**src/rtl/bcd_pkg.sv**
```systemverilog
// bcd_pkg: shared constants, state encoding and sizing helper for the BCD converter.
package bcd_pkg;
  localparam int BCD_DIGIT_W = 4;
  localparam logic [3:0] ADJ_THRESH = 4'd5;
  localparam logic [3:0] ADJ_ADD = 4'd3;
  typedef enum logic {ST_IDLE = 1'b0, ST_SHIFT = 1'b1} state_t;
  function automatic int digits_for_width(input int w);
    longint unsigned m;
    int d;
    m = (64'd1 << w) - 64'd1;
    d = 1;
    for (int i = 0; i < 20; i++) begin
      if (m >= 64'd10) begin
        m = m / 64'd10;
        d++;
      end
    end
    return d;
  endfunction
endpackage

```
**src/rtl/bcd_digit_adj.sv**
```systemverilog
// bcd_digit_adj: one double-dabble digit cell, adds 3 when the digit is 5 or more.
module bcd_digit_adj
  import bcd_pkg::*;
(
  input  logic [3:0] digit,
  output logic [3:0] adj
);
  assign adj = digit >= ADJ_THRESH ? digit + ADJ_ADD : digit;
endmodule

```
**src/rtl/bcd_conv_seq.sv**
```systemverilog
// bcd_conv_seq: sequential binary-to-BCD converter (double dabble), one bit per clock,
// with leading-zero blanking mask and overflow flag for the 7-segment drivers.
module bcd_conv_seq
  import bcd_pkg::*;
#(
  parameter int BIN_W = 16,
  parameter int DIGITS = 5
) (
  input  logic                          clk,
  input  logic                          rst_n,
  input  logic                          start,
  input  logic [BIN_W-1:0]              bin,
  output logic                          busy,
  output logic                          done,
  output logic [BCD_DIGIT_W*DIGITS-1:0] bcd,
  output logic [DIGITS-1:0]             blank,
  output logic                          ovf
);
  localparam int AW = BCD_DIGIT_W * DIGITS;
  localparam int CW = $clog2(BIN_W + 1);
  localparam logic [DIGITS-1:0] BLANK_RST = ~DIGITS'(1);
  state_t state, state_nx;
  logic [CW-1:0] cnt;
  logic [BIN_W-1:0] sreg;
  logic [AW-1:0] acc, adj, acc_nx;
  logic [DIGITS-1:0] blank_nx;
  logic sticky, sticky_nx, last, zero;
  for (genvar i = 0; i < DIGITS; i++) begin : g_adj
    bcd_digit_adj u_adj (.digit(acc[4*i+:4]), .adj(adj[4*i+:4]));
  end
  assign acc_nx = {adj[AW-2:0], sreg[BIN_W-1]};
  assign sticky_nx = sticky | adj[AW-1];
  assign last = cnt == CW'(1);
  assign busy = state == ST_SHIFT;
  always_comb begin
    state_nx = state == ST_IDLE ? (start ? ST_SHIFT : ST_IDLE) : (last ? ST_IDLE : ST_SHIFT);
  end
  // blank runs from the top digit down until the first nonzero digit; digit 0 always shows
  always_comb begin
    blank_nx = '0;
    zero = 1'b1;
    for (int k = DIGITS - 1; k >= 1; k--) begin
      zero = zero & (acc_nx[4*k+:4] == 4'd0);
      blank_nx[k] = zero;
    end
  end
  always_ff @(posedge clk or negedge rst_n) begin
    if (!rst_n) state <= ST_IDLE;
    else state <= state_nx;
  end
  always_ff @(posedge clk or negedge rst_n) begin
    if (!rst_n) begin
      cnt <= '0;
      sreg <= '0;
      acc <= '0;
      sticky <= 1'b0;
      bcd <= '0;
      blank <= BLANK_RST;
      ovf <= 1'b0;
      done <= 1'b0;
    end else begin
      done <= 1'b0;
      if (state == ST_IDLE && start) begin
        sreg <= bin;
        acc <= '0;
        sticky <= 1'b0;
        cnt <= CW'(BIN_W);
      end else if (busy) begin
        sreg <= sreg << 1;
        acc <= acc_nx;
        sticky <= sticky_nx;
        cnt <= cnt - 1'b1;
        if (last) begin
          bcd <= acc_nx;
          blank <= blank_nx;
          ovf <= sticky_nx;
          done <= 1'b1;
        end
      end
    end
  end
endmodule

```
**config.mk**
```make
export PLATFORM = ihp-sg13g2
export DESIGN_NAME = bcd_conv_seq
export DESIGN_NICKNAME = d
export VERILOG_FILES = /design/src/rtl/bcd_pkg.sv /design/src/rtl/bcd_digit_adj.sv /design/src/rtl/bcd_conv_seq.sv
export SDC_FILE = /design/constraint.sdc
export NUM_CORES = 1
export LEC_CHECK = 0
export BUFFER_PORTS_ARGS = -buffer_cell sg13g2_buf_4
export CAP_MARGIN = 5
export CORE_MARGIN = 35
export CORE_UTILIZATION = 63
export CTS_BUF_LIST = sg13g2_buf_8
export DETAILED_ROUTE_END_ITERATION = 10
export PLACE_DENSITY = 0.95
export REMOVE_ABC_BUFFERS = 1
export SLEW_MARGIN = 20
export SYNTH_ARGS = -nofsm -noshare
export SYNTH_HDL_FRONTEND = slang
export SYNTH_SLANG_ARGS = --single-unit
export TNS_END_PERCENT = 30
```
**constraint.sdc**
```tcl
create_clock -name clk -period 1.9 [get_ports clk]
set_input_delay 0.095 -clock clk [delete_from_list [all_inputs] [get_ports clk]]
set_output_delay 0.095 -clock clk [all_outputs]
set_load 0.02 [all_outputs]
```
# --- Yosys cells after proc, flatten, opt, wreduce, memory -nomap -nowiden ---
# Index checks and enable logic that the tools add are counted.
classes:
  magnitude_cmp: 5
  n_bitwise: 6
  eq_ne: 1
  mux: 19
  n_addsub: 6
  n_reduce_logical: 7
ops:
  columns: ["operator", "n"]
  rows:
  - ["$mux W20", 2]
  - ["$mux W16", 2]
  - ["$add A4 B2 Y4 const B", 5]
  - ["$ge A4 B3 Y1 const B", 5]
  - ["$mux W4", 5]
  - ["$logic_not A4 Y1", 4]
  - ["$mux W5", 2]
  - ["$mux W1", 8]
  - ["$eq A5 B1 Y1 const B", 1]
  - ["$sub A5 B1 Y5 const B", 1]
  - ["$and A1 B1 Y1", 3]
  - ["$reduce_and A3 Y1", 1]
  - ["$not A1 Y1", 2]
  - ["$reduce_bool A2 Y1", 1]
  - ["$logic_and A1 B1 Y1", 1]
  - ["$or A1 B1 Y1", 1]
totals:
  ff_bits: 69
  elab_cells: 53
  output_inout_bits: 28
  in_bits: 19

# --- Longest topological paths before layout ---
# Gate-level depths: netlist of run 1.
logic_depth:
  depth_word: 6
  mapped_depth: 6
  mapped_depth_nobuf: 5

# --- Modules after synthesis ---
# A second synthesis of run 1 with hierarchy kept.
hier_totals:
  hier_cells: 317
  hier_area_um2: 5944.8
modules_own_cells:
  columns: ["module", "cells_each", "seq_area_each_um2", "n_inst", "area_per_inst_um2"]
  rows:
  - ["bcd_conv_seq", 252, 3380.2, 1, 5228.3]
  - ["bcd_digit_adj", 13, 0.0, 5, 143.3]

# --- Worst setup path before layout of run 1 ---
# OpenSTA, ideal clock, no wires.
synth_timing:
  path_type: "flip-flop to flip-flop"
  start: "reg state (netlist: busy)"
  end: "reg bcd[13]"
  t_required_ps: 1778
  setup_slack_ps: 931
  setup_time_ps: 122
  n_path_buf: 2
  stages_incl_launch_ff: 6
  period_less_slack_ps: 969
  arrival_time_ps: 847
  path_cell_list: "dfrbpq_1 buf_1 nand3_1 buf_4 inv_4 mux2_1"
synth_between:
  elab_chain_cells: 4
synth_rtl:
  columns: ["element", "line", "rtl"]
  rows:
  - ["start, declared", "bcd_conv_seq.sv:22", "state_t state, state_nx;"]
  - ["start signal, assigned", "bcd_conv_seq.sv:49", "else state <= state_nx;"]
  - ["$not A1 Y1", "bcd_conv_seq.sv:63", "if (state == ST_IDLE && start) begin"]
  - ["$logic_and A1 B1 Y1", "bcd_conv_seq.sv:63", null]
  - ["$not A1 Y1 (no source line)", null, null]
  - ["$reduce_and A3 Y1 (no source line) *", null, null]
  - ["end signal, assigned", "bcd_conv_seq.sv:74", "bcd <= acc_nx;"]
  - ["end, declared", "bcd_conv_seq.sv:15", "output logic [BCD_DIGIT_W*DIGITS-1:0] bcd,"]
# Every way passes the cells marked *; elsewhere a longest branch is shown, timed or not.
# A chain may end at the register's enable or synchronous reset.

# --- Final worst setup path of run 1 ---
layout_timing:
  start: "reg state (netlist: busy)"
  end: "out busy"
layout_rtl:
  columns: ["element", "line", "rtl"]
  rows:
  - ["end, declared", "bcd_conv_seq.sv:13", "output logic busy,"]
# No word-level cell between the ends.

==> metrics.md, run 1 <==
| Metric | Value |
|---|---|
| Relative slew slack | 85.18% |
| Unique masters post-synth | 26 |
| Number of setup buffers added after CTS | 0 |
| Placement Setup Slack | 0.5480 ns |
| Cell repeated most along the worst path | sg13g2_buf_1 |
| Worst-Margin Slew | 0.3717 ns |
| Critical Path Slowest Stage Cell | sg13g2_dfrbpq_1 |
| Initial DRT Pass Iterations | 4 |
| Area of the core region | 0.009208 mm^2 |
| Global-route wire length before repair | 18.29 mm |
| Data arrival time of the worst path | 1.32 ns |
| Die X | 167.7 um |
| Die Height | 167.7 um |
| Buffer type at the clock tree root | sg13g2_buf_8 |
| Maximum number of pins on one net before global-route repair | 17 |
| Unrepaired setup endpoints after global routing | no |
| Number of standard cells after synthesis | 358 |
| Max VDD drop | 0.007687 V |
| Number of violations reported at the end of detailed-routing iteration 0 | 153 |
| Worst setup path category | reg2out |
| Most common cell after layout, fill and taps aside | sg13g2_dfrbpq_1 |
| Vias per cell | 6.262 |
| Cts hold-fix bufs | 0 |
| Clock slew at the register clock pins of the worst setup and hold paths | 0.03 ns |
| Final ANT Viol Nets | 0 |
| Max-slew violation count | 0 |
| Maximum buffer depth of the clock tree | 2 |
| Resized Gates After CTS | 0 |
| Number of antenna violations at the first check in global routing | 0 |
| # IOs | 47 |
| Placed cell area | 0.006748 mm^2 |
| Cell depth of the worst min-delay path | 3 |
| Failing checks | max-fanout violations |
| Ys Warns | 1 |
| Number of global-route vias before repair | 2,687 |
| Pins over their fanout limit | 1 |
| Proportion of synthesized chip area in sequential cells | 56.26% |
| Power density over the cells | 834.2 mW/mm^2 |
| Synth area leaders | sg13g2_dfrbpq_1 56%, sg13g2_o21ai_1 8.6%, sg13g2_nand2_1 6.4% |
| Worst Skew | 0.007612 ns |
| Post-Route WL | 11.86 mm |
| Top cell type's share of synthesized area | 56.26% |
| Min cycle time layout | 1.418 ns |
| Die Area | 0.02811 mm^2 |
| Origin of the worst min-delay path | bin[0] |
| Sink of the worst hold path | sreg[0]$_DFFE_PN0P_ |
| Reg2Reg Launch Point | cnt[1]$_DFFE_PN0P_ |
| Layout Utilization | 78.29% |
| Overall via count from detail_route | 2,799 |
| Final estimated routing congestion in global placement | 0.5179 |
| Final hold slack | 0.05148 ns |
| TritonCTS sink count | 69 |
| R2r endpoint | bcd[10]$_DFFE_PN0P_ |
| Count of buffers from port buffering | 45 |
| TritonCTS clock tree | built |
| CP startpoint kind | flip-flop |
| GRT overflow | 0 |
| Crit path cell chain | buf_1 > buf_1 > buf_1 > buf_1 > buf_4 |
| Top cell type by total area after synthesis | sg13g2_dfrbpq_1 |
| CTS buffer count | 17 |
| P_leak | 182.9 nW |
| Critical Path Max Stage Delay | 0.25 ns |
| Data required time of the critical path | 1.80 ns |
| Buffering stage count on the worst path with inverters included | 5 |
| Register-to-register setup slack | 0.52 ns |
| HPWL after DPL | 8.779 mm |
| # nets final | 457 |
| Average instance area after synthesis | 16.79 um^2 |
| Drc violations | 0 |
| Final setup margin | 0.4823 ns |
| Path class of the lowest-slack min-delay path | in2reg |
| Area of all placed cells without fillers | 0.007209 mm^2 |
| Fill count | 349 |
| Final Hold Vio Count | 0 |
| Syn-to-layout area delta | 19.96% |
| Path depth of the worst reg2reg path | 5 |
| Initial Util | 65.26% |
| Antenna fix cells | 0 |
| Skew-Pair Late Insertion Delay | 0.22 ns |
| Share of layout cells above drive strength 1 | 14.77% |
| Commonest non-fill, non-tap cells in the layout | 69 x sg13g2_dfrbpq_1, 57 x sg13g2_o21ai_1, 53 x sg13g2_nand2_1 |
| Highest fanout seen on the critical path | 7 |
| Level count of the clock H-tree | 4 |
| Critical Path End Type | output pin |
| Final worst-path cycle share | 74.62% |
| Flop and latch count out of synthesis | 69 |
| Run status | finished with violations |
| Site row count | 25 |
| Endpoints failing setup | 0 |
| Family with the most delay on the worst path | buffers and inverters |
| Max-cap viol count | 0 |
| Highest Clock Rate | 705.3 MHz |
| Combined global-route utilization of all metal layers | 5.680% |
| Tap cell count | 0 |
| Average wire length per cell after detail routing | 26.52 um |
| Total standard cell area after synthesis | 0.006009 mm^2 |
## cell usage after synthesis (all sizes together)
cell type and n:
a21o 2, a21oi 32, a22oi 15, and2 1, and4 1, buf 22, dfrbpq 69, inv 22
mux2 13, nand2 53, nand2b 6, nand3 5, nand3b 1, nor2 14, nor2b 19, nor3 15
nor4 1, o21ai 57, or2 3, tielo 1, xnor2 6
## through the flow
step | TNS (ns) | total power (W) | cells
finish | 0 | 0.006014 | 447
global route | 0 | 0.006331 | 447
CTS | 0 | 0.006042 | 447
detailed placement | 0 | 0.004922 | 419
global placement | 0 | 0.004809 | 419
floorplan | -8.587 | 0.004163 | 336
## state kept, by name (all words and copies together), names as in the netlist
| register | cells |
|---|---|
| blank | 4 |
| sticky | 1 |
| cnt | 5 |
| acc | 20 |
| ovf | 1 |
| sreg | 16 |
| busy | 1 |
| bcd | 20 |
| done | 1 |
## area by class of cell
class	instances	area (um^2)	share of cell area [%]
timing repair buffer	83	929.0	12.89
sequential	69	3380	46.89
multi-input combinational	244	2306	31.99
clock inverter	11	59.88	0.8306
inverter	22	125.2	1.737
tie	1	7.258	0.1007
clock buffer	17	401.0	5.563
## how the worst max path moves through the flow
| stage | startpoint | to | depth (start not counted) |
|---|---|---|---|
| floorplan | busy$_DFF_PN0_ | blank[1]$_DFFE_PN1P_ | 4 |
| global placement | cnt[1]$_DFFE_PN0P_ | ovf$_DFFE_PN0P_ | 5 |
| detailed placement | cnt[1]$_DFFE_PN0P_ | bcd[18]$_DFFE_PN0P_ | 5 |
| CTS | busy$_DFF_PN0_ | busy | 5 |
| global route | busy$_DFF_PN0_ | busy | 5 |
| finish | busy$_DFF_PN0_ | busy | 5 |
## worst min-delay path, stage by stage
cell and delay [ns]:
sg13g2_buf_4 0.06, sg13g2_nand2_1 0.04, sg13g2_a21oi_1 0.05
## cell families (layout without fill, tap and decap cells)
| family | after synthesis | after routing | share of synthesized area (%) |
|---|---|---|---|
| XOR/XNOR | 6 | 6 | 1.449 |
| flip-flops | 69 | 69 | 56.26 |
| multiplexers | 13 | 13 | 3.925 |
| buffers and inverters | 44 | 133 | 5.254 |
| AO/OA/AOI/OAI | 106 | 106 | 16.57 |
| other | 1 | 1 | 0.1208 |
| AND/OR/NAND/NOR | 119 | 119 | 16.43 |
## where the power goes
| part | switching, W | internal (W) |
|---|---|---|
| Clock | 0.000402 | 0.000667 |
| Combinational | 0.00101 | 0.000794 |
| Sequential | 0.000332 | 0.00281 |
## per-layer routing
| metal | up-vias | wire, um | GRT usage, % | part of all wire [%] |
|---|---|---|---|---|
| Metal4 | 5 | 656 | 0.1546 | 5.5 |
| Metal5 | - | 48 | 0 | 0.40 |
| Metal1 | 1435 | - | - | - |
| Metal2 | 1257 | 5918 | 14.13 | 50 |
| Metal3 | 102 | 5233 | 8.971 | 44 |
(Power assumes the default switching activity.)
==> inputs of run 2 (changes only) <==
Settings changed: ABC_AREA from default to 1, CORE_UTILIZATION 63 to 52, PLACE_DENSITY 0.95 to 0.9.
Clock period 1.9 ns to 1.3 ns, I/O delays scaled along.
==> metrics.md, run 2 <==
| Metric | Value |
|---|---|
| Run status | finished with violations |
| Failing checks | max-fanout violations |
| Post-synth top flop | sg13g2_dfrbpq_1 |
| Worst setup path category | reg2reg |
| Max VDD drop | 0.008334 V |
| Proportion of synthesized chip area in sequential cells | 59.35% |
| Reg2Reg Launch Point | acc[16]$_DFFE_PN0P_ |
| Final Hold Vio Count | 0 |
| Crit path launch | acc[16]$_DFFE_PN0P_ |
| Max-cap viol count | 0 |
| Register-to-register setup slack | 0.08 ns |
| Maximum buffer depth of the clock tree | 2 |
| Commonest non-fill, non-tap cells in the layout | 99 x sg13g2_nand2_1, 68 x sg13g2_dfrbpq_1, 46 x sg13g2_buf_4 |
| Area of the core region | 0.01024 mm^2 |
| Number of global-route vias before repair | 2,518 |
| Die X | 174.7 um |
| Initial Util | 55.64% |
| Placed cell area | 0.006486 mm^2 |
| Path class of the lowest-slack min-delay path | in2reg |
| Share of layout cells above drive strength 1 | 16.96% |
| List of most frequent post-synthesis cells | 99 x sg13g2_nand2_1, 69 x sg13g2_dfrbpq_1, 39 x sg13g2_o21ai_1, 35 x sg13g2_inv_1, 29 x sg13g2_nor2_1 |
| Overall via count from detail_route | 2,613 |
| Unique masters post-synth | 20 |
| Top cell type's share of synthesized area | 59.35% |
| CP startpoint kind | flip-flop |
| Worst-Margin Slew | 0.2318 ns |
| Detailed-routed wire length on Metal3 | 4.913 mm |
| TritonCTS sink count | 69 |
| Global-route wire length before repair | 16.43 mm |
| Ys Warns | 1 |
| Average wire length per cell after detail routing | 24.36 um |
| Sum of internal, switching and leakage power | 0.008719 W |
| P_leak | 251.9 nW |
| Skew-Pair Late Insertion Delay | 0.22 ns |
| Syn-to-layout area delta | 22.71% |
| # IOs | 47 |
| Maximum number of pins on one net before global-route repair | 17 |
| Highest Clock Rate | 821.0 MHz |
| Layout Utilization | 68.27% |
| # nets final | 458 |
| Count of buffers from port buffering | 45 |
| Tap cell count | 0 |
| Site row count | 26 |
| Cell with the most instances after synthesis | sg13g2_nand2_1 |
| HPWL after DPL | 8.582 mm |
| FF+latch area | 0.003382 mm^2 |
| Fill count | 486 |
| Relative slew slack | 90.76% |
| Min cycle time layout | 1.218 ns |
| Total standard cell area after synthesis | 0.005695 mm^2 |
| Largest registers | acc: 20 flops, bcd: 20 flops, sreg: 16 flops |
| DR WL Metal4 | 408 um |
| Path depth of the worst reg2reg path | 9 |
| Length of routed wiring on Metal2 | 5.593 mm |
| Highest fanout seen on the critical path | 4 |
| Top cell type by total area after synthesis | sg13g2_dfrbpq_1 |
| Max-slew violation count | 0 |
| Buffer type at the clock tree root | sg13g2_buf_8 |
| Antenna fix cells | 0 |
| Endpoints failing setup | 0 |
| Setup TNS after final layout | 0 ns |
| CTS buffer count | 17 |
| Number of standard cells after synthesis | 353 |
| Number of antenna violations at the first check in global routing | 0 |
| Synth area leaders | sg13g2_dfrbpq_1 59%, sg13g2_nand2_1 13%, sg13g2_o21ai_1 6.2% |
| Level count of the clock H-tree | 4 |
| Combined global-route utilization of all metal layers | 4.781% |
| Flop and latch count out of synthesis | 69 |
| Die Area | 0.03050 mm^2 |
| Area of the multi-input gates | 0.002023 mm^2 |
| R2r endpoint | blank[3]$_DFFE_PN1P_ |
| Final estimated routing congestion in global placement | 0.5163 |
| Average instance area after synthesis | 16.13 um^2 |
| Origin of the worst min-delay path | bin[9] |
| Initial DRT Pass Iterations | 4 |
| Number of violations reported at the end of detailed-routing iteration 0 | 178 |
| Power density over the cells | 1248 mW/mm^2 |
| Data required time of the critical path | 1.41 ns |
| Final worst-path cycle share | 93.70% |
| Unrepaired setup endpoints after global routing | yes |
| Drc violations | 0 |
| Worst Skew | 0.002231 ns |
| Sink of the worst hold path | sreg[9]$_DFFE_PN0P_ |
| Area of all placed cells without fillers | 0.006989 mm^2 |
| TritonCTS clock tree | built |
| GRT overflow | 0 |
| Cell depth of the worst min-delay path | 3 |
| Pins over their fanout limit | 1 |
| Die Height | 174.7 um |
| Post-Route WL | 10.92 mm |
| Vias per cell | 5.833 |
| Clock slew at the register clock pins of the worst setup and hold paths | 0.03 ns |
| Data arrival time of the worst path | 1.33 ns |
| Most common cell after layout, fill and taps aside | sg13g2_nand2_1 |
| Critical Path End Type | flip-flop |
| Final ANT Viol Nets | 0 |
-- run 2: changes by cell type after synthesis, moves of 12 or more --
cell	change
sg13g2_nand3_1	+16
sg13g2_nor2b_1	-13
sg13g2_inv_1	+14
sg13g2_o21ai_1	-18
sg13g2_a21oi_1	-18
sg13g2_nor2_1	+16
sg13g2_a22oi_1	-12
sg13g2_nand2_1	+46
-- run 2: worst max-delay path: stages (launching register included) --
cell and delay, ns:
sg13g2_dfrbpq_1 0.21, sg13g2_nor2_2 0.11, sg13g2_nor2b_1 0.09, sg13g2_nor2_2 0.07, sg13g2_nor2_1 0.06, sg13g2_nor2_2 0.10
sg13g2_nor2b_2 0.14, sg13g2_nand3_1 0.16, sg13g2_buf_1 0.11, sg13g2_and2_1 0.06
-- run 2: area by class of cell --
cell class | instances | share of cell area (%)
multi-input cells | 235 | 28.95
inverters | 35 | 2.804
clock inverters | 11 | 0.8567
flip-flops and latches | 69 | 48.39
tie cells | 1 | 0.1038
repair buffers | 80 | 13.16
clock buffers | 17 | 5.737
-- run 2: repair_timing --
item	CTS	global route
pin swaps	0	1
hold buffers	0	0
gates cloned	0	0
gates resized for setup	1	8
endpoints found under the setup margin	1	5
setup buffers	0	1
-- run 2: where the power goes --
part	internal [W]	total, W	switching, W
sequential	0.00417	0.00459	0.000416
combinational	0.00108	0.00258	0.00151
clock	0.000974	0.00155	0.000574
-- run 2: metrics by stage --
step / instances / setup WS [ns] / hold slack, ns
detailed placement: 419 / -0.01675 / 0.2515
floorplan: 340 / -0.9195 / 0.1620
global placement: 419 / 0.08494 / 0.2441
finish: 448 / 0.08191 / 0.02395
global route: 448 / -0.01510 / 0.01609
CTS: 447 / 0.0009345 / 0.01079
-- run 2: logic make-up (layout without fill, tap and decap cells) --
| logic type | Yosys count | count (layout) | share of synthesized area (%) |
|---|---|---|---|
| xor+xnor | 6 | 6 | 1.529 |
| other cells | 1 | 1 | 0.1274 |
| mux | 6 | 6 | 1.911 |
| buf+inv | 48 | 143 | 5.384 |
| simple gates | 166 | 166 | 22.46 |
| compound gates | 57 | 57 | 9.237 |
| flops | 69 | 69 | 59.35 |
-- run 2: how the worst max path moves through the flow --
stage | end | slack [ns] | depth (start not counted)
floorplan | bcd[9]$_DFFE_PN0P_ | -0.92 | 5
global placement | blank[1]$_DFFE_PN1P_ | 0.08 | 9
detailed placement | blank[1]$_DFFE_PN1P_ | -0.02 | 9
CTS | cnt[4]$_DFFE_PN0P_ | 0.0009 | 9
global route | blank[3]$_DFFE_PN1P_ | -0.02 | 9
finish | blank[3]$_DFFE_PN1P_ | 0.08 | 9
-- run 2: routing by layer --
| layer | GRT usage, % | part of all wire, % | vias up |
|---|---|---|---|
| Metal1 | - | - | 1364 |
| Metal2 | 11.52 | 51 | 1174 |
| Metal3 | 7.876 | 45 | 75 |
| Metal4 | 0.07103 | 3.7 | 0 |
| Metal5 | 0 | 0 | - |
==> inputs of run 3 (changes only) <==
Settings changed: MAX_ROUTING_LAYER from default to Metal4.
==> metrics.md, run 3 (synthesis results as in run 2) <==
| Metric | Value |
|---|---|
| Run status | finished with violations |
| Failing checks | max-fanout violations |
| Drc violations | 0 |
| Vias per cell | 5.877 |
| CP startpoint kind | flip-flop |
| Critical Path Slowest Stage Cell | sg13g2_dfrbpq_1 |
| Global-route wire length before repair | 16.54 mm |
| Unrepaired setup endpoints after global routing | yes |
| Detailed-routed wire length on Metal3 | 4.953 mm |
| Worst-Margin Slew | 0.2358 ns |
| Clock slew at the register clock pins of the worst setup and hold paths | 0.03 ns |
| Reg2Reg Launch Point | acc[16]$_DFFE_PN0P_ |
| Highest Clock Rate | 819.3 MHz |
| Min cycle time layout | 1.221 ns |
| Final Hold Vio Count | 0 |
| GRT overflow | 0 |
| TritonCTS clock tree | built |
| CTS buffer count | 17 |
| Number of violations reported at the end of detailed-routing iteration 0 | 161 |
| Path class of the lowest-slack min-delay path | in2reg |
| Commonest non-fill, non-tap cells in the layout | 99 x sg13g2_nand2_1, 68 x sg13g2_dfrbpq_1, 46 x sg13g2_buf_4 |
| P_leak | 251.9 nW |
| Capture point of the critical path | blank[3]$_DFFE_PN1P_ |
| Length of routed wiring on Metal2 | 5.481 mm |
| Combined global-route utilization of all metal layers | 6.605% |
| Post-placement cell count | 419 |
| TritonCTS sink count | 69 |
| Path depth of the worst reg2reg path | 9 |
| Sum of internal, switching and leakage power | 0.008723 W |
| Area of all placed cells without fillers | 0.006989 mm^2 |
| Syn-to-layout area delta | 22.71% |
| Max VDD drop | 0.008307 V |
| Buffer type at the clock tree root | sg13g2_buf_8 |
| Maximum buffer depth of the clock tree | 2 |
| Crit path launch | acc[16]$_DFFE_PN0P_ |
| Maximum number of pins on one net before global-route repair | 17 |
| Final std cells w/o fill | 448 |
| DR WL Metal4 | 475 um |
| Max-cap viol count | 0 |
| Max-slew violation count | 0 |
| Die Area | 0.03050 mm^2 |
| Critical Path End Type | flip-flop |
| Register-to-register setup slack | 0.08 ns |
| Post-Route WL | 10.91 mm |
| Tap cell count | 0 |
| R2r endpoint | blank[3]$_DFFE_PN1P_ |
| Largest registers | acc: 20 flops, bcd: 20 flops, sreg: 16 flops |
| Skew-Pair Late Insertion Delay | 0.23 ns |
| Final ANT Viol Nets | 0 |
| Layout Utilization | 68.27% |
| Final worst-path cycle share | 93.89% |
| # IOs | 47 |
| Endpoints failing setup | 0 |
| HPWL after DPL | 8.582 mm |
| Pins over their fanout limit | 1 |
| Area of the core region | 0.01024 mm^2 |
| Die Height | 174.7 um |
| Family with the most delay on the worst path | simple AND/OR/NAND/NOR gates |
| # nets final | 458 |
| Site row count | 26 |
| Antenna fix cells | 0 |
| Number of global-route vias before repair | 2,506 |
| Worst setup path category | reg2reg |
| Relative slew slack | 90.60% |
| Placed cell area | 0.006486 mm^2 |
| Highest fanout seen on the critical path | 4 |
| Initial DRT Pass Iterations | 4 |
| Average wire length per cell after detail routing | 24.35 um |
| Critical Path Max Stage Delay | 0.21 ns |
| Die X | 174.7 um |
| Worst Skew | 0.003179 ns |
| Share of layout cells above drive strength 1 | 16.96% |
| Overall via count from detail_route | 2,633 |
| Count of cell instances traversed by the critical path | 9 |
| Initial Util | 55.64% |
| Cts hold-fix bufs | 0 |
| Count of buffers from port buffering | 45 |
| Cell repeated most along the worst path | sg13g2_nor2_2 |
| Data arrival time of the worst path | 1.33 ns |
| Data required time of the critical path | 1.41 ns |
| Number of antenna violations at the first check in global routing | 0 |
| Power density over the cells | 1248 mW/mm^2 |
| Buffering stage count on the worst path with inverters included | 1 |
| Final estimated routing congestion in global placement | 0.6335 |
| Crit path cell chain | nor2_2 > nor2b_1 > nor2_2 > nor2_1 > nor2_2 > nor2b_2 > nand3_1 > buf_1 > and2_1 |
| Level count of the clock H-tree | 4 |
| Most common cell after layout, fill and taps aside | sg13g2_nand2_1 |
==> run 3: cell counts in the layout (fill, tap and decap cells not counted) <==
No cell type changed its count.
==> run 3: area by class of cell <==
class	count	area (um^2)
flip-flops and latches	69	3382
fillers	486	3248
multi-input cells	235	2023
repair buffers	80	919.9
clock buffers	17	401.0
inverters	35	196.0
clock inverters	11	59.88
tie cells	1	7.258
==> run 3: worst reg2reg max path: cells and delay by family, from the launching register on <==
kind | cells | stage delay (ns)
buffers and inverters | 1 | 0.11
flip-flops | 1 | 0.21
AND/OR/NAND/NOR | 8 | 0.78
==> run 3: what timing repair did <==
action / in CTS / in global routing
setup buffers: 0 / 1
resized for setup: 1 / 8
pin swaps: 0 / 1
setup endpoints to repair: 1 / 5
==> run 3: stage by stage <==
step / setup slack (ns) / TNS, ns / hold slack (ns)
floorplan: -0.9195 / -21.37 / 0.1620
global placement: 0.08494 / 0 / 0.2441
detailed placement: -0.01675 / -0.01675 / 0.2515
CTS: 0.0009345 / 0 / 0.01079
global route: -0.01580 / -0.02857 / 0.01466
finish: 0.07940 / 0 / 0.02230
==> run 3: how the worst min path moves through the flow <==
stage               startpoint             endpoint  slack (ns)  depth (start not counted)
floorplan                rst_n   acc[0]$_DFFE_PN0P_        0.16                          0
CTS                     bin[9]  sreg[9]$_DFFE_PN0P_        0.01                          3
detailed placement      bin[7]  sreg[7]$_DFFE_PN0P_        0.25                          3
global placement        bin[0]  sreg[0]$_DFFE_PN0P_        0.24                          3
finish                  bin[9]  sreg[9]$_DFFE_PN0P_        0.02                          3
global route            bin[5]  sreg[5]$_DFFE_PN0P_        0.01                          3
==> run 3: power by group <==
group	switching (W)	internal (W)	total, W
Clock	0.000575	0.000974	0.00155
Sequential	0.000418	0.00417	0.00459
Combinational	0.00151	0.00108	0.00259
Total	0.00250	0.00622	0.00872
==> run 3: per-layer routing <==
metal	vias up	part of all wire, %	track usage, %
Metal4	0	4.4	0.07103
Metal1	1364	-	-
Metal3	82	45	7.854
Metal2	1187	50	11.56
Metal5	-	0	-
